<file path="config.mk">
export PLATFORM = ihp-sg13g2
export DESIGN_NAME = alu_seq_flat
export DESIGN_NICKNAME = d
export VERILOG_FILES = /design/src/rtl/alu_seq_if.sv /design/src/rtl/alu_seq.sv /design/src/flat_wrapper.sv
export SDC_FILE = /design/constraint.sdc
export NUM_CORES = 1
export LEC_CHECK = 0
export BUFFER_PORTS_ARGS = -buffer_cell sg13g2_buf_2
export CAP_MARGIN = 5
export CORE_ASPECT_RATIO = 0.5
export CORE_UTILIZATION = 57
export CTS_BUF_LIST = sg13g2_buf_4
export DETAILED_ROUTE_END_ITERATION = 10
export MAX_ROUTING_LAYER = Metal4
export PLACE_DENSITY = 0.85
export REMOVE_ABC_BUFFERS = 1
export SETUP_SLACK_MARGIN = 0.2
export SLEW_MARGIN = 20
export SYNTH_ARGS = -nofsm -noshare
export SYNTH_HDL_FRONTEND = slang
export SYNTH_SLANG_ARGS = --single-unit
</file>
<file path="constraint.sdc">
create_clock -name clk -period 2.35 [get_ports clk]
set_input_delay 0.47 -clock clk [delete_from_list [all_inputs] [get_ports clk]]
set_output_delay 0.47 -clock clk [all_outputs]
set_load 0.02 [all_outputs]
</file>
<file path="src/rtl/alu_seq_if.sv">
// Operand-issue / result handshake bundle for alu_seq.
// The issuing side drives the operands and the result-side ready (master);
// the ALU drives in_ready plus the registered result and flags (slave).
interface alu_seq_if #(
    parameter int WIDTH = 8
) ();
    logic             in_valid;
    logic             in_ready;
    logic [WIDTH-1:0] in_A;
    logic [WIDTH-1:0] in_B;
    logic             c_in;
    logic [3:0]       op;
    logic             out_valid;
    logic             out_ready;
    logic [WIDTH-1:0] out;
    logic             c_out;
    logic             f_zero;
    logic             f_negative;
    logic             f_overflow;
    logic             f_parity;

    modport master (
        output in_valid, in_A, in_B, c_in, op, out_ready,
        input  in_ready, out_valid, out, c_out,
               f_zero, f_negative, f_overflow, f_parity
    );

    modport slave (
        input  in_valid, in_A, in_B, c_in, op, out_ready,
        output in_ready, out_valid, out, c_out,
               f_zero, f_negative, f_overflow, f_parity
    );
endinterface

</file>
<file path="src/rtl/alu_seq.sv">
// Sequential handshaked ALU: 16 opcodes, single-cycle arithmetic/logic,
// shifts and rotates walk one bit per clock, result and flags are held in
// a registered valid/ready output stage until the consumer takes them.
module alu_seq #(
    parameter int WIDTH   = 8,
    parameter int SHAMT_W = $clog2(WIDTH)
) (
    input  logic     clk,
    input  logic     rst_n,
    alu_seq_if.slave bus
);
    localparam logic [3:0] OP_PASS = 4'h0;
    localparam logic [3:0] OP_ADD  = 4'h1;
    localparam logic [3:0] OP_ADDC = 4'h2;
    localparam logic [3:0] OP_SUB  = 4'h3;
    localparam logic [3:0] OP_SUBC = 4'h4;
    localparam logic [3:0] OP_NEG  = 4'h5;
    localparam logic [3:0] OP_INC  = 4'h6;
    localparam logic [3:0] OP_DEC  = 4'h7;
    localparam logic [3:0] OP_AND  = 4'h8;
    localparam logic [3:0] OP_OR   = 4'h9;
    localparam logic [3:0] OP_XOR  = 4'hA;
    localparam logic [3:0] OP_NOT  = 4'hB;

    localparam logic [WIDTH:0]     ONE_X   = {{WIDTH{1'b0}}, 1'b1};
    localparam logic [WIDTH-1:0]   MIN_NEG = {1'b1, {(WIDTH-1){1'b0}}};
    localparam logic [WIDTH-1:0]   MAX_POS = {1'b0, {(WIDTH-1){1'b1}}};
    localparam logic [SHAMT_W-1:0] CNT_ONE = SHAMT_W'(1);

    typedef enum logic [1:0] {IDLE, SHIFT, DONE} state_t;

    state_t             state_q;
    logic [WIDTH-1:0]   work_q;
    logic [SHAMT_W-1:0] cnt_q;
    logic [1:0]         shop_q;
    logic [WIDTH-1:0]   out_q;
    logic               cout_q;
    logic               zero_q;
    logic               neg_q;
    logic               ovf_q;
    logic               par_q;
    logic               valid_q;

    logic               accept;
    logic               startShift;
    logic [SHAMT_W-1:0] amt;
    logic               isArith;
    logic [WIDTH:0]     sum;
    logic [WIDTH-1:0]   res_d;
    logic               cout_d;
    logic               ovf_d;
    logic [WIDTH-1:0]   step_d;
    logic               stepBit_d;

    // Ready in IDLE, or in DONE when the held result is being taken this cycle.
    assign bus.in_ready = rst_n && ((state_q == IDLE) || ((state_q == DONE) && bus.out_ready));
    assign accept       = bus.in_valid && bus.in_ready;
    assign amt          = bus.in_B[SHAMT_W-1:0];
    assign startShift   = (bus.op[3:2] == 2'b11) && (amt != '0);

    // Single-cycle result for every op; shifts only use it when the amount is 0 (out=A, c_out=0).
    always_comb begin
        sum     = '0;
        isArith = 1'b0;
        res_d   = bus.in_A;
        cout_d  = 1'b0;
        ovf_d   = 1'b0;
        case (bus.op)
            OP_PASS: res_d = bus.in_A;
            OP_ADD, OP_ADDC: begin
                isArith = 1'b1;
                sum     = {1'b0, bus.in_A} + {1'b0, bus.in_B}
                        + ((bus.op == OP_ADDC) ? {{WIDTH{1'b0}}, bus.c_in} : '0);
                ovf_d   = (bus.in_A[WIDTH-1] == bus.in_B[WIDTH-1])
                       && (sum[WIDTH-1] != bus.in_A[WIDTH-1]);
            end
            OP_SUB, OP_SUBC: begin
                isArith = 1'b1;
                sum     = {1'b0, bus.in_A} + {1'b0, ~bus.in_B}
                        + ((bus.op == OP_SUBC) ? {{WIDTH{1'b0}}, bus.c_in} : ONE_X);
                ovf_d   = (bus.in_A[WIDTH-1] != bus.in_B[WIDTH-1])
                       && (sum[WIDTH-1] != bus.in_A[WIDTH-1]);
            end
            OP_NEG: begin
                isArith = 1'b1;
                sum     = {1'b0, ~bus.in_A} + ONE_X;
                ovf_d   = (bus.in_A == MIN_NEG);
            end
            OP_INC: begin
                isArith = 1'b1;
                sum     = {1'b0, bus.in_A} + ONE_X;
                ovf_d   = (bus.in_A == MAX_POS);
            end
            OP_DEC: begin
                isArith = 1'b1;
                sum     = {1'b0, bus.in_A} + {1'b0, {WIDTH{1'b1}}};
                ovf_d   = (bus.in_A == MIN_NEG);
            end
            OP_AND:  res_d = bus.in_A & bus.in_B;
            OP_OR:   res_d = bus.in_A | bus.in_B;
            OP_XOR:  res_d = bus.in_A ^ bus.in_B;
            OP_NOT:  res_d = ~bus.in_A;
            default: res_d = bus.in_A;
        endcase
        if (isArith) begin
            res_d  = sum[WIDTH-1:0];
            cout_d = sum[WIDTH];
        end
    end

    // One-bit step of the in-flight shift/rotate and the bit that leaves the word.
    always_comb begin
        step_d    = work_q;
        stepBit_d = 1'b0;
        case (shop_q)
            2'b00: begin
                stepBit_d = work_q[0];
                step_d    = {work_q[WIDTH-1], work_q[WIDTH-1:1]};
            end
            2'b01: begin
                stepBit_d = work_q[0];
                step_d    = {1'b0, work_q[WIDTH-1:1]};
            end
            2'b10: begin
                stepBit_d = work_q[WIDTH-1];
                step_d    = {work_q[WIDTH-2:0], 1'b0};
            end
            default: begin
                stepBit_d = work_q[WIDTH-1];
                step_d    = {work_q[WIDTH-2:0], work_q[WIDTH-1]};
            end
        endcase
    end

    // Control FSM with registered result, flags and out_valid.
    always_ff @(posedge clk or negedge rst_n) begin
        if (!rst_n) begin
            state_q <= IDLE;
            work_q  <= '0;
            cnt_q   <= '0;
            shop_q  <= '0;
            out_q   <= '0;
            cout_q  <= 1'b0;
            zero_q  <= 1'b0;
            neg_q   <= 1'b0;
            ovf_q   <= 1'b0;
            par_q   <= 1'b0;
            valid_q <= 1'b0;
        end else if (accept) begin
            if (startShift) begin
                work_q  <= bus.in_A;
                cnt_q   <= amt;
                shop_q  <= bus.op[1:0];
                valid_q <= 1'b0;
                state_q <= SHIFT;
            end else begin
                out_q   <= res_d;
                cout_q  <= cout_d;
                ovf_q   <= ovf_d;
                zero_q  <= (res_d == '0);
                neg_q   <= res_d[WIDTH-1];
                par_q   <= ^res_d;
                valid_q <= 1'b1;
                state_q <= DONE;
            end
        end else begin
            case (state_q)
                SHIFT: begin
                    if (cnt_q == CNT_ONE) begin
                        out_q   <= step_d;
                        cout_q  <= stepBit_d;
                        ovf_q   <= 1'b0;
                        zero_q  <= (step_d == '0);
                        neg_q   <= step_d[WIDTH-1];
                        par_q   <= ^step_d;
                        valid_q <= 1'b1;
                        state_q <= DONE;
                    end else begin
                        work_q <= step_d;
                        cnt_q  <= cnt_q - CNT_ONE;
                    end
                end
                DONE: begin
                    if (bus.out_ready) begin
                        valid_q <= 1'b0;
                        state_q <= IDLE;
                    end
                end
                default: ;
            endcase
        end
    end

    assign bus.out_valid  = valid_q;
    assign bus.out        = out_q;
    assign bus.c_out      = cout_q;
    assign bus.f_zero     = zero_q;
    assign bus.f_negative = neg_q;
    assign bus.f_overflow = ovf_q;
    assign bus.f_parity   = par_q;
endmodule

</file>
<file path="src/flat_wrapper.sv">
// flat-port wrapper written by rule: the top's interface ports become plain ports
module alu_seq_flat 
#(
    parameter int WIDTH   = 8,
    parameter int SHAMT_W = $clog2(WIDTH)
)
  (clk, rst_n, bus_in_valid, bus_in_A, bus_in_B, bus_c_in, bus_op, bus_out_ready, bus_in_ready, bus_out_valid, bus_out, bus_c_out, bus_f_zero, bus_f_negative, bus_f_overflow, bus_f_parity);
  alu_seq_if #(.WIDTH(WIDTH)) bus_i ();
  input  logic clk;
  input  logic rst_n;
  input wire logic [$bits(bus_i.in_valid)-1:0] bus_in_valid;
  input wire logic [$bits(bus_i.in_A)-1:0] bus_in_A;
  input wire logic [$bits(bus_i.in_B)-1:0] bus_in_B;
  input wire logic [$bits(bus_i.c_in)-1:0] bus_c_in;
  input wire logic [$bits(bus_i.op)-1:0] bus_op;
  input wire logic [$bits(bus_i.out_ready)-1:0] bus_out_ready;
  output wire logic [$bits(bus_i.in_ready)-1:0] bus_in_ready;
  output wire logic [$bits(bus_i.out_valid)-1:0] bus_out_valid;
  output wire logic [$bits(bus_i.out)-1:0] bus_out;
  output wire logic [$bits(bus_i.c_out)-1:0] bus_c_out;
  output wire logic [$bits(bus_i.f_zero)-1:0] bus_f_zero;
  output wire logic [$bits(bus_i.f_negative)-1:0] bus_f_negative;
  output wire logic [$bits(bus_i.f_overflow)-1:0] bus_f_overflow;
  output wire logic [$bits(bus_i.f_parity)-1:0] bus_f_parity;
  assign bus_i.in_valid = bus_in_valid;
  assign bus_i.in_A = bus_in_A;
  assign bus_i.in_B = bus_in_B;
  assign bus_i.c_in = bus_c_in;
  assign bus_i.op = bus_op;
  assign bus_i.out_ready = bus_out_ready;
  assign bus_in_ready = bus_i.in_ready;
  assign bus_out_valid = bus_i.out_valid;
  assign bus_out = bus_i.out;
  assign bus_c_out = bus_i.c_out;
  assign bus_f_zero = bus_i.f_zero;
  assign bus_f_negative = bus_i.f_negative;
  assign bus_f_overflow = bus_i.f_overflow;
  assign bus_f_parity = bus_i.f_parity;
  alu_seq #(.WIDTH(WIDTH), .SHAMT_W(SHAMT_W)) u_core (.clk(clk), .rst_n(rst_n), .bus(bus_i));
endmodule
</file>
==> results of run 1 <==
==> layout make-up <==
type                       count  area (um2)
clock buffer                   5        72.6
inverter                      33         185
fill                         590        3650
sequential                    27        1320
multi-input combinational    468        4820
clock inverter                 1        5.44
timing repair buffer         181        1590
==> worst register-to-register path: cells and delay by family, from the launching register on <==
kind                   cells  stage delay, ns
AND/OR/NAND/NOR            6            0.69
XOR/XNOR                   3            0.37
AO/OA/AOI/OAI              2            0.27
flip-flops                 1            0.26
buffers and inverters      1            0.19
==> cell usage in the layout (no fill, tap or decap), types with 8 or more instances in the layout <==
cell and count:
and4_1 8, a221oi_1 20, dfrbpq_1 27, nand2b_1 23
nor2b_1 8, or2_1 8, nand2_1 46, a22oi_1 22
and2_1 10, mux2_1 19, nand3b_1 10, inv_1 31
nand4_1 11, buf_2 60, nor2_1 55, a21o_1 8
nor3_1 14, buf_4 10, nand3_1 26, o21ai_1 80
xnor2_1 18, a21oi_1 33, buf_1 109
==> power by group through the flow <==
stage,Sequential (mW),Clock (mW),Combinational [mW]
global route,1.03,0.199,1.37
floorplan,1.05,0,0.726
finish,1.01,0.176,1.24
global placement,1.01,0,1.14
detailed placement,1.02,0,1.17
CTS,1.01,0.179,1.19
==> stage by stage <==
stage	TNS (ns)	cells
2_1_floorplan	0	528
3_3_place_gp	-0.0192	691
3_5_place_dp	-0.0574	691
4_1_cts	0	701
5_1_grt	0	715
6_report	0	715
==> cell usage after synthesis, types with 2 or more instances <==
master,number,area [um2]
o21ai_1,80,726
nor2_1,60,435
nand2_1,49,356
a21oi_1,35,318
buf_1,33,240
inv_1,30,163
dfrbpq_1,27,1320
nand3_1,26,236
nand2b_1,24,218
a22oi_1,22,239
a221oi_1,20,290
mux2_1,19,345
xnor2_1,18,261
nor3_1,14,127
and2_1,13,118
buf_2,13,118
nand4_1,11,120
nor2b_1,11,99.8
nand3b_1,10,127
or2_1,9,81.6
a21o_1,8,102
and4_1,8,116
nor4_1,8,87.1
or3_1,7,88.9
xor2_1,5,72.6
buf_4,4,58.1
buf_8,4,94.3
nor3_2,4,65.3
inv_2,3,21.8
nor4_2,2,43.5
==> cells by family after synthesis <==
group | count (synthesis) | share of synthesized area (%)
compound gates | 166 | 24.8
xor+xnor | 23 | 4.91
buf+inv | 88 | 10.9
flops | 27 | 19.5
mux | 19 | 5.07
simple gates | 260 | 34.8
==> routing by layer <==
metal | vias to the layer above | routed length [um] | GRT usage [%]
Metal3 | 266 | 7690 | 16.5
Metal1 | 2338 | - | -
Metal4 | 0 | 1330 | 0.219
Metal5 | - | 0 | -
Metal2 | 2240 | 7700 | 25.4
==> worst max-delay path by stage <==
stage / startpoint / to / slack [ns]
3_3_place_gp: bus_in_A[1] / u_core.bus.f_parity / -0.02
3_5_place_dp: bus_op[1] / u_core.bus.f_parity / -0.05
5_1_grt: bus_op[0] / u_core.bus.f_parity / 0.08
4_1_cts: bus_op[1] / u_core.bus.f_parity / 0.21
6_report: bus_op[0] / u_core.bus.f_parity / 0.20
2_1_floorplan: rst_n / u_core.bus.f_parity / 0.04
==> sequential cells by signal, summed over array words and instances (netlist names) <==
signal and count:
u_core.cnt_q 3, u_core.bus.out_valid 1, u_core.bus.f_overflow 1, u_core.state_q 1, u_core.bus.f_negative 1, u_core.work_q 8
u_core.shop_q 2, u_core.bus.c_out 1, u_core.bus.out 7, u_core.bus.f_zero 1, u_core.bus.f_parity 1
==> what timing repair did <==
| action | 4_1_cts | 5_1_grt |
|---|---|---|
| endpoints found under the setup margin | 1 | 4 |
| resized for setup | 1 | 38 |
| pin swaps | 5 | 29 |
| setup buffers | 4 | 14 |
==> implementation parameters, run 1 <==
Parameter                              Value

Outcome
  Outcome ... completed

Synthesis
  Number of synthesized register bits ... 27
  Number of standard cells after synthesis ... 583
  Area of the mapped netlist ... 6800 um2
  Synthesis Warnings ... 1
  Distinct cell type count of the synthesized netlist ... 36
  Most used flip-flop cell after synthesis ... dfrbpq_1
  Mean area per synthesized cell ... 11.7 um2
  Post-synthesis sequential area ratio ... 19.5%

STA
  Max-slew headroom at the worst pin ... 85.9%
  Unrepaired setup endpoints after global routing ... true
  Final setup fails ... 0
  Worst slew pin tran ... 0.353 ns
  PnR worst setup slack ... 0.200 ns
  Maximum clock skew at final layout ... 0.00620 ns
  Maximum frequency from static timing analysis ... 0.465 GHz
  Post-route minimum period ... 2.15 ns
  Count of endpoints failing hold in the final timing report ... 0
  Post-route clock period utilization ... 91.5%
  Worst hold slack ... 0.297 ns
  Final max-slew violation count ... 0
  Pins over their fanout limit ... 0

Routing
  Via Count ... 4844
  Remaining number of nets flagged by the antenna check after routing ... 0
  Detailed router's first-iteration violation count ... 456
  Via-per-instance ratio ... 6.77
  DRC viols ... 0
  Detailed-route wire length per cell ... 23.4 um
  Total Routed Length ... 16.7 mm
  Number of iterations in the first detailed-routing pass ... 5

GRT
  Via count of the first global-routing pass ... 4511
  Number of antenna violations at the first check in global routing ... 0
  Pin count of the biggest net entering global routing ... 9
  Wire length of the first global-routing pass ... 26.4 mm
  GR Overflow Total ... 0
  Global-route usage over all layers ... 14.3%

Critical path
  Critical path capture point type ... register
  Buffer and inverter count on the worst path ... 3
  Cell family with most CP delay ... simple AND/OR/NAND/NOR gates
  Critical path cell sequence ... buf_16 -> nand3b_1 -> buf_2 -> o21ai_1 -> a21oi_2 -> a22oi_1 -> nor2_2 -> mux2_1 -> nand4_1 -> xnor2_1 -> buf_2 -> nand3b_1 -> and4_1 -> nand4_1
  Startpoint types ... input pin
  Peak fanout along the critical path ... 6
  Worst reg2reg path endpoint ... u_core.bus.f_parity
  Number of stages on the worst setup path ... 14
  Data arrival time of the critical path ... 2.23 ns
  Classification of the worst setup path ... in -> reg
  Number of cells on the worst reg-to-reg path ... 12
  FF-to-FF setup slack ... 0.47 ns
  Start of the worst register-to-register path ... u_core.shop_q[1]
  Worst Path Required ... 2.43 ns
  Slowest library cell on the worst path ... nand4_1
  CP max stage delay ... 0.19 ns

Placement
  HPWL reported at the end of detailed placement ... 13.4 mm
  Quantity of I/O buffers inserted on ports ... 39
  Pre-CTS setup slack ... -0.0538 ns
  Placement Cell Area ... 7600 um2
  RD Place Congestion ... 0.607

CTS
  Clock transition at path regs ... 0.05 ns
  Latest clock arrival within the worst-skew pair ... 0.20 ns
  TritonCTS Buffers ... 5
  Count of H-tree levels built during CTS ... 2
  Clock Sink Count ... 27
  CTS tree ... built
  CTS Buffer Depth ... 2
  Number of buffers inserted by hold repair at cts ... 0
  Clk root buf ... buf_4

Hold path
  Hold Crit Class ... reg -> reg
  Hold Path Stages ... 2
  Worst Hold Path EP ... u_core.bus.f_overflow
  Critical hold path startpoint ... u_core.bus.f_overflow

Pwr
  Clock share of power ... 7.2%
  Switching portion of total power ... 36.7%
  Power share of the combinational group ... 51.2%
  Total power draw ... 2.43 mW
  Leakage power ... 275 nW
  Ratio of total power to cell area ... 303 nW/um2
  P_sw ... 890 uW
  Peak supply drop ... 3460 uV
  Internal Pwr Total ... 1.54 mW
  Reg power frac ... 41.5%

Floorplanning
  Floorplan die area ... 21300 um2
  Placement row count ... 20
  Core area ... 11600 um2
  Number of primary I/O pins ... 40
  Starting density of the core ... 58.4%
  Tap cells ... 0
  Die height ... 112 um
  Width of the die ... 189 um

Flow run
  Max_cap viols ... 0

Final layout
  Layout-stage area growth over the synthesis result ... 17.7%
  Layout net count ... 741
  Final design area excluding fillers ... 8000 um2
  Final core utilization ... 68.7%
  Diodes inserted ... 0
  Fraction of layout cells with a size suffix above 1 ... 15.4%
(Power assumes the default switching activity.)
==> run 2: changes to the inputs <==
--- a/config.mk
+++ b/config.mk
@@ -5,10 +5,11 @@
 export SDC_FILE = /design/constraint.sdc
 export NUM_CORES = 1
 export LEC_CHECK = 0
+export ABC_AREA = 1
 export BUFFER_PORTS_ARGS = -buffer_cell sg13g2_buf_2
 export CAP_MARGIN = 5
 export CORE_ASPECT_RATIO = 0.5
-export CORE_UTILIZATION = 57
+export CORE_UTILIZATION = 56
 export CTS_BUF_LIST = sg13g2_buf_4
 export DETAILED_ROUTE_END_ITERATION = 10
 export MAX_ROUTING_LAYER = Metal4
==> constraint.sdc (replaced) <==
create_clock -name clk -period 2.35 [get_ports clk]
set_input_delay 0.5875 -clock clk [delete_from_list [all_inputs] [get_ports clk]]
set_output_delay 0.5875 -clock clk [all_outputs]
set_load 0.02 [all_outputs]
==> run 2 against run 1 <==
  * Synthesized cell count shrank 5.8%
  * Clock skew shrank 0.00071 ns
  * First-iteration DRC count shrank 30%
  * Largest power group unchanged
  * Die area shrank 9.3%
  * Critical path type unchanged
  * Clock power shrank 2%
  * Count of clock-buffer cells in the layout is the same
  * Maximum frequency shrank 1.9%
  * Critical path depth grew 5
  * Sequential share of layout area grew 2.8 points
  * Sequential power shrank 4%
  * Global-route usage shrank 1.4 points
  * Synthesized area shrank 14%
==> implementation parameters, run 2 <==
Parameter                              Value

Final layout
  Final design area excluding fillers ... 6850 um2
  Layout net count ... 687
  Largest register FFs ... 8
  Diodes inserted ... 0
  Fraction of layout cells with a size suffix above 1 ... 16.8%
  Fin cells ... 661
  Final core utilization ... 70.0%
  Register containing the most flip-flops in the final layout ... u_core.work_q
  Most frequent standard cell in the layout excluding fill and tap cells ... nand2_1
  Layout-stage area growth over the synthesis result ... 17.0%
  Commonest non-fill, non-tap cells in the layout ... 91 x nand2_1, 83 x buf_1, 71 x inv_1

GRT
  Metal3 routing resource usage after global routing ... 15.8%
  Busiest metal layer after global routing ... Metal2
  Metal2 usage in global routing ... 21.9%
  Global-route usage over all layers ... 12.9%
  Via count of the first global-routing pass ... 3792
  GR Overflow Total ... 0
  Metal4 usage in global routing ... 0.0732%
  Pin count of the biggest net entering global routing ... 9
  Wire length of the first global-routing pass ... 21.1 mm
  Number of antenna violations at the first check in global routing ... 0

Floorplanning
  Floorplan die area ... 19300 um2
  Placement row count ... 18
  Width of the die ... 180 um
  Die height ... 107 um
  Tap cells ... 0
  Core area ... 9800 um2
  Starting density of the core ... 59.8%
  Number of primary I/O pins ... 40

Synthesis
  Simple-gate area share of the yosys netlist ... 39.2%
  Synthesis Warnings ... 1
  Compound-cell area share of the yosys netlist ... 21.4%
  XOR/XNOR Fraction of Synth Area ... 5.70%
  Cell types with the highest counts after synthesis ... 96 x nand2_1, 70 x inv_1, 68 x o21ai_1, 61 x nor2_1, 50 x a21oi_1
  Dominant combinational cell family by area after synthesis ... simple AND/OR/NAND/NOR gates
  Post-synthesis sequential area ratio ... 22.6%
  Area of the mapped netlist ... 5860 um2
  Multiplexer share of the synthesized area ... 0%
  Most used standard cell by instance count after synthesis ... nand2_1
  Share of Yosys cell area claimed by the top area cell type ... 22.6%
  Number of synthesized register bits ... 27
  Mean area per synthesized cell ... 10.7 um2
  Synth area leader ... dfrbpq_1
  Main area contributors after synthesis ... dfrbpq_1 23%, nand2_1 12%, o21ai_1 11%, a21oi_1 7.7%, nor2_1 7.6%
  Most used flip-flop cell after synthesis ... dfrbpq_1
  Number of standard cells after synthesis ... 549
  Distinct cell type count of the synthesized netlist ... 29

STA
  Final max-slew violation count ... 0
  Post-route clock period utilization ... 93.3%
  Worst slew pin tran ... 0.316 ns
  Count of endpoints failing hold in the final timing report ... 0
  Setup_tns ... 0 ns
  Unrepaired setup endpoints after global routing ... true
  Max-slew headroom at the worst pin ... 87.4%
  PnR worst setup slack ... 0.158 ns
  Maximum clock skew at final layout ... 0.00550 ns
  Post-route minimum period ... 2.19 ns
  Final setup fails ... 0
  Worst hold slack ... 0.293 ns
  Maximum frequency from static timing analysis ... 0.456 GHz
  Pins over their fanout limit ... 0

CTS
  Latest clock arrival within the worst-skew pair ... 0.19 ns
  Clk root buf ... buf_4
  Clock Sink Count ... 27
  CTS Buffer Depth ... 2
  Count of H-tree levels built during CTS ... 2
  Number of buffers inserted by hold repair at cts ... 0
  Clock transition at path regs ... 0.05 ns
  TritonCTS Buffers ... 5
  CTS tree ... built

Pwr
  Total power draw ... 2.17 mW
  Peak supply drop ... 7830 uV
  Ratio of total power to cell area ... 317 nW/um2
  Leakage power ... 217 nW

Placement
  Quantity of I/O buffers inserted on ports ... 39
  HPWL reported at the end of detailed placement ... 10.7 mm
  RD Place Congestion ... 0.644
  Pre-CTS setup slack ... -0.0619 ns
  Total instance count after detailed placement ... 626
  Placement Cell Area ... 6420 um2

Critical path
  Worst Path Required ... 2.42 ns
  Startpoint types ... input pin
  Data arrival time of the critical path ... 2.26 ns
  Peak fanout along the critical path ... 7
  Critical path capture point type ... register
  Classification of the worst setup path ... in -> reg

Routing
  Total Routed Length ... 13.3 mm
  Detailed-route wire length per cell ... 20.1 um
  DRC viols ... 0
  Detailed router's first-iteration violation count ... 320
  Remaining number of nets flagged by the antenna check after routing ... 0
  Number of iterations in the first detailed-routing pass ... 4
  Via Count ... 3825
  Via-per-instance ratio ... 5.79

Hold path
  Hold Crit Class ... reg -> reg

Flow run
  Max_cap viols ... 0

Outcome
  Outcome ... completed
[run 2: cell types whose count changed after synthesis, sizes merged, moves of 13 or more]
| cell | delta |
|---|---|
| buf | -33 |
| inv | +42 |
| a221oi | -18 |
| and2 | -13 |
| nand2 | +67 |
| a21oi | +17 |
| mux2 | -19 |
[run 2: kinds of logic after synthesis]
family	count (synthesis)
flip-flops	27
buffers and inverters	97
XOR/XNOR	23
AND/OR/NAND/NOR	269
AO/OA/AOI/OAI	133
[run 2: layout make-up]
type / instances / area, um2
clock inverters: 1 / 5.44
clock buffers: 5 / 72.6
flip-flops and latches: 27 / 1320
fillers: 534 / 2940
multi-input cells: 425 / 3950
repair buffers: 128 / 1070
inverters: 75 / 432
[run 2: per-layer routing]
| layer | vias to the layer above | routed length, um | share of wire (%) |
|---|---|---|---|
| Metal5 | - | 0 | 0 |
| Metal4 | 0 | 682 | 5.1 |
| Metal3 | 112 | 6230 | 47 |
| Metal2 | 1677 | 6370 | 48 |
| Metal1 | 2036 | - | - |
[run 2: path summary, 6_finish.rpt]
kind,cells past startpoint,endpoint,startpoint,slack (ns)
worst max-delay path,19,u_core.bus.f_zero,bus_in_A[1],0.16
worst min-delay path,2,u_core.bus.out[5],u_core.bus.out[5],0.29
worst max register to register,12,u_core.bus.out[1],u_core.state_q[0],0.81
worst min register to register,2,u_core.bus.out[5],u_core.bus.out[5],0.29
max in group asynchronous,4,u_core.bus.out[2],rst_n,1.07
min in group asynchronous,2,u_core.work_q[4],rst_n,0.79
[run 2: critical path, cell delays in order]
cell and delay, ns:
buf_2 0.12, nand2_2 0.10, nor2b_2 0.11, inv_1 0.04
nor2b_2 0.12, nor2b_2 0.05, nand2_2 0.04, nand3_1 0.10
nand2_2 0.07, nand2_2 0.07, nand2_2 0.04, nand3_1 0.14
nand3_1 0.09, nand2_1 0.11, a21oi_2 0.10, nand2_2 0.10
nor2_2 0.07, nand3_1 0.13, a22oi_1 0.09
[run 2: where the power goes]
part	switching (mW)	internal, mW
combinational	0.621	0.408
clock	0.0918	0.0799
sequential	0.0827	0.890
total	0.795	1.38
[run 2: repair_timing]
| item | CTS | global route |
|---|---|---|
| setup buffers | 16 | 13 |
| resized for setup | 8 | 15 |
| endpoints found under the setup margin | 2 | 6 |
| cloned | 0 | 0 |
| pin swaps | 8 | 25 |
==> run 3: changes to the inputs <==
--- a/config.mk
+++ b/config.mk
@@ -13,7 +13,8 @@
 export CTS_BUF_LIST = sg13g2_buf_4
 export DETAILED_ROUTE_END_ITERATION = 10
 export MAX_ROUTING_LAYER = Metal4
-export PLACE_DENSITY = 0.85
+export PLACE_DENSITY = 0.89
+export RECOVER_POWER = 50
 export REMOVE_ABC_BUFFERS = 1
 export SETUP_SLACK_MARGIN = 0.2
 export SLEW_MARGIN = 20
==> run 3 against run 2 <==
  * Setup slack got worse by 0.076 ns
  * Worst hold slack got worse by 0.0065 ns
  * Power rose by 0.67%
  * Count of clock-buffer cells in the layout did not move
  * Final cell count rose by 1.1%
  * Clock power barely moved
  * Combinational power barely moved
  * Clock skew rose by 0.0033 ns
  * Wire length rose by 8.1%
  * Die area did not move
  * Maximum frequency fell by 3.4%
==> implementation parameters, run 3 (synthesized netlist as in run 2, its figures left out) <==
Parameter                              Value

Outcome
  Outcome ... completed

Hold path
  Hold Path Stages ... 2
  Hold Crit Class ... reg -> reg
  Critical hold path startpoint ... u_core.bus.out[4]
  Worst Hold Path EP ... u_core.bus.out[4]

CTS
  Count of H-tree levels built during CTS ... 2
  CTS Buffer Depth ... 2
  TritonCTS Buffers ... 5
  Clock Sink Count ... 27
  Number of buffers inserted by hold repair at cts ... 0
  Clock transition at path regs ... 0.05 ns
  CTS tree ... built
  Latest clock arrival within the worst-skew pair ... 0.20 ns
  Clk root buf ... buf_4

Placement
  HPWL reported at the end of detailed placement ... 10.9 mm
  Pre-CTS setup slack ... -0.0564 ns
  Quantity of I/O buffers inserted on ports ... 39
  RD Place Congestion ... 0.624

Final layout
  Number of fill cells ... 526
  Layout net count ... 694
  Commonest non-fill, non-tap cells in the layout ... 103 x buf_1, 90 x nand2_1, 69 x inv_1
  Register containing the most flip-flops in the final layout ... u_core.work_q
  Diodes inserted ... 0
  Most frequent standard cell in the layout excluding fill and tap cells ... buf_1
  Combined area of the multi-input logic cells ... 3980 um2
  Layout-stage area growth over the synthesis result ... 18.8%
  Largest register FFs ... 8
  Fraction of layout cells with a size suffix above 1 ... 16.2%
  Sequential cell area in the final layout ... 1320 um2

Critical path
  Worst Path Required ... 2.42 ns
  Number of cells on the worst reg-to-reg path ... 13
  FF-to-FF setup slack ... 0.54 ns
  Worst reg2reg path endpoint ... u_core.bus.out[2]
  Peak fanout along the critical path ... 4
  Data arrival time of the critical path ... 2.34 ns
  Critical path capture point type ... register
  Start of the worst register-to-register path ... u_core.state_q[0]
  Classification of the worst setup path ... in -> reg
  Startpoint types ... input pin
  Launching element of the worst setup path ... bus_op[0]

GRT
  GR Overflow Total ... 0
  Wire length of the first global-routing pass ... 21.9 mm
  Number of antenna violations at the first check in global routing ... 0
  Via count of the first global-routing pass ... 3796
  Pin count of the biggest net entering global routing ... 9
  Global-route usage over all layers ... 13.4%

Routing
  Detailed-route wire length per cell ... 21.5 um
  Via-per-instance ratio ... 6.19
  Remaining number of nets flagged by the antenna check after routing ... 0
  DRC viols ... 0
  Routed Metal2 length ... 6.89 mm
  Total Routed Length ... 14.4 mm
  Number of iterations in the first detailed-routing pass ... 5
  Detailed router's first-iteration violation count ... 403
  Via Count ... 4137
  Detailed-routed wire length on Metal3 ... 6.28 mm
  Sum of Metal4 wire segment lengths after detailed routing ... 1.19 mm

STA
  Count of endpoints failing hold in the final timing report ... 0
  Maximum frequency from static timing analysis ... 0.441 GHz
  Post-route clock period utilization ... 96.5%
  Pins over their fanout limit ... 0
  Unrepaired setup endpoints after global routing ... true
  Max-slew headroom at the worst pin ... 89.5%
  Final setup fails ... 0
  Worst slew pin tran ... 0.263 ns
  Worst hold slack ... 0.287 ns
  Maximum clock skew at final layout ... 0.00879 ns
  Final max-slew violation count ... 0
  PnR worst setup slack ... 0.0814 ns
  Post-route minimum period ... 2.27 ns

Floorplanning
  Placement row count ... 18
  Number of primary I/O pins ... 40
  Die height ... 107 um
  Core area ... 9800 um2
  Starting density of the core ... 59.8%
  Floorplan die area ... 19300 um2
  Tap cells ... 0
  Width of the die ... 180 um

Pwr
  Clock share of power ... 7.9%
  Internal Pwr Total ... 1.37 mW
  Power share of the combinational group ... 47.6%
  Leakage power ... 211 nW
  Reg power frac ... 44.5%
  P_sw ... 823 uW
  Peak supply drop ... 6340 uV
  Ratio of total power to cell area ... 315 nW/um2
  Switching portion of total power ... 37.6%

Flow run
  Max_cap viols ... 0
run 3: power by group through the flow:
stage	Sequential [mW]	Combinational (mW)	Clock, mW
3_3_place_gp	0.978	0.945	0
4_1_cts	0.976	1.01	0.174
5_1_grt	0.990	1.16	0.192
3_5_place_dp	0.983	0.979	0
6_report	0.974	1.04	0.174
2_1_floorplan	1.02	0.623	0
run 3: worst max-delay path by stage:
| stage | endpoint | depth (start not counted) |
|---|---|---|
| floorplan | u_core.cnt_q[1] | 10 |
| global placement | u_core.bus.f_parity | 22 |
| detailed placement | u_core.bus.f_parity | 20 |
| CTS | u_core.bus.f_zero | 19 |
| global route | u_core.bus.f_parity | 20 |
| finish | u_core.bus.f_parity | 20 |
run 3: critical path, stage by stage:
cell,delay [ns]
buf_16,0.06
buf_8,0.07
nor2_2,0.11
nand4_1,0.19
a21oi_2,0.13
nor2b_2,0.06
nor2b_2,0.07
nand2_2,0.07
nand3_1,0.06
nand2_2,0.07
nand2_2,0.04
nand2_2,0.06
nand3_1,0.09
nand3b_1,0.12
nand3_1,0.09
buf_2,0.09
nand3_1,0.13
nand3_1,0.08
nand3_1,0.09
a21oi_1,0.07
run 3: repair_timing:
action / 4_1_cts / 5_1_grt
gates resized for setup: 13 / 28
pin swaps: 18 / 23
setup buffers: 18 / 19
setup endpoints to repair: 2 / 11
hold endpoints to repair: 0 / 0
run 3: area by class of cell:
| cell class | instances | area share (%) |
|---|---|---|
| repair buffers | 135 | 16.3 |
| flip-flops and latches | 27 | 19.0 |
| multi-input cells | 425 | 57.3 |
| clock buffers | 5 | 1.04 |
| inverters | 75 | 6.26 |
| clock inverters | 1 | 0.0782 |
run 3: layer usage:
metal   up-vias  part of all wire [%]  track usage, %
Metal5        -                     0               -
Metal4        0                   8.3           0.293
Metal3      238                    44            15.3
Metal2     1850                    48            24.0
Metal1     2049                     -               -
run 3: through the flow:
stage	cell area [um2]	utilization (%)	instances	setup TNS [ns]	power, mW
6_report	6960	71.0	668	0	2.19
5_1_grt	6960	71.0	668	-0.0378	2.34
4_1_cts	6680	68.1	649	0	2.16
3_5_place_dp	6410	65.4	625	-0.111	1.96
3_3_place_gp	6410	65.4	625	0	1.92
2_1_floorplan	5630	-	527	-0.897	1.64
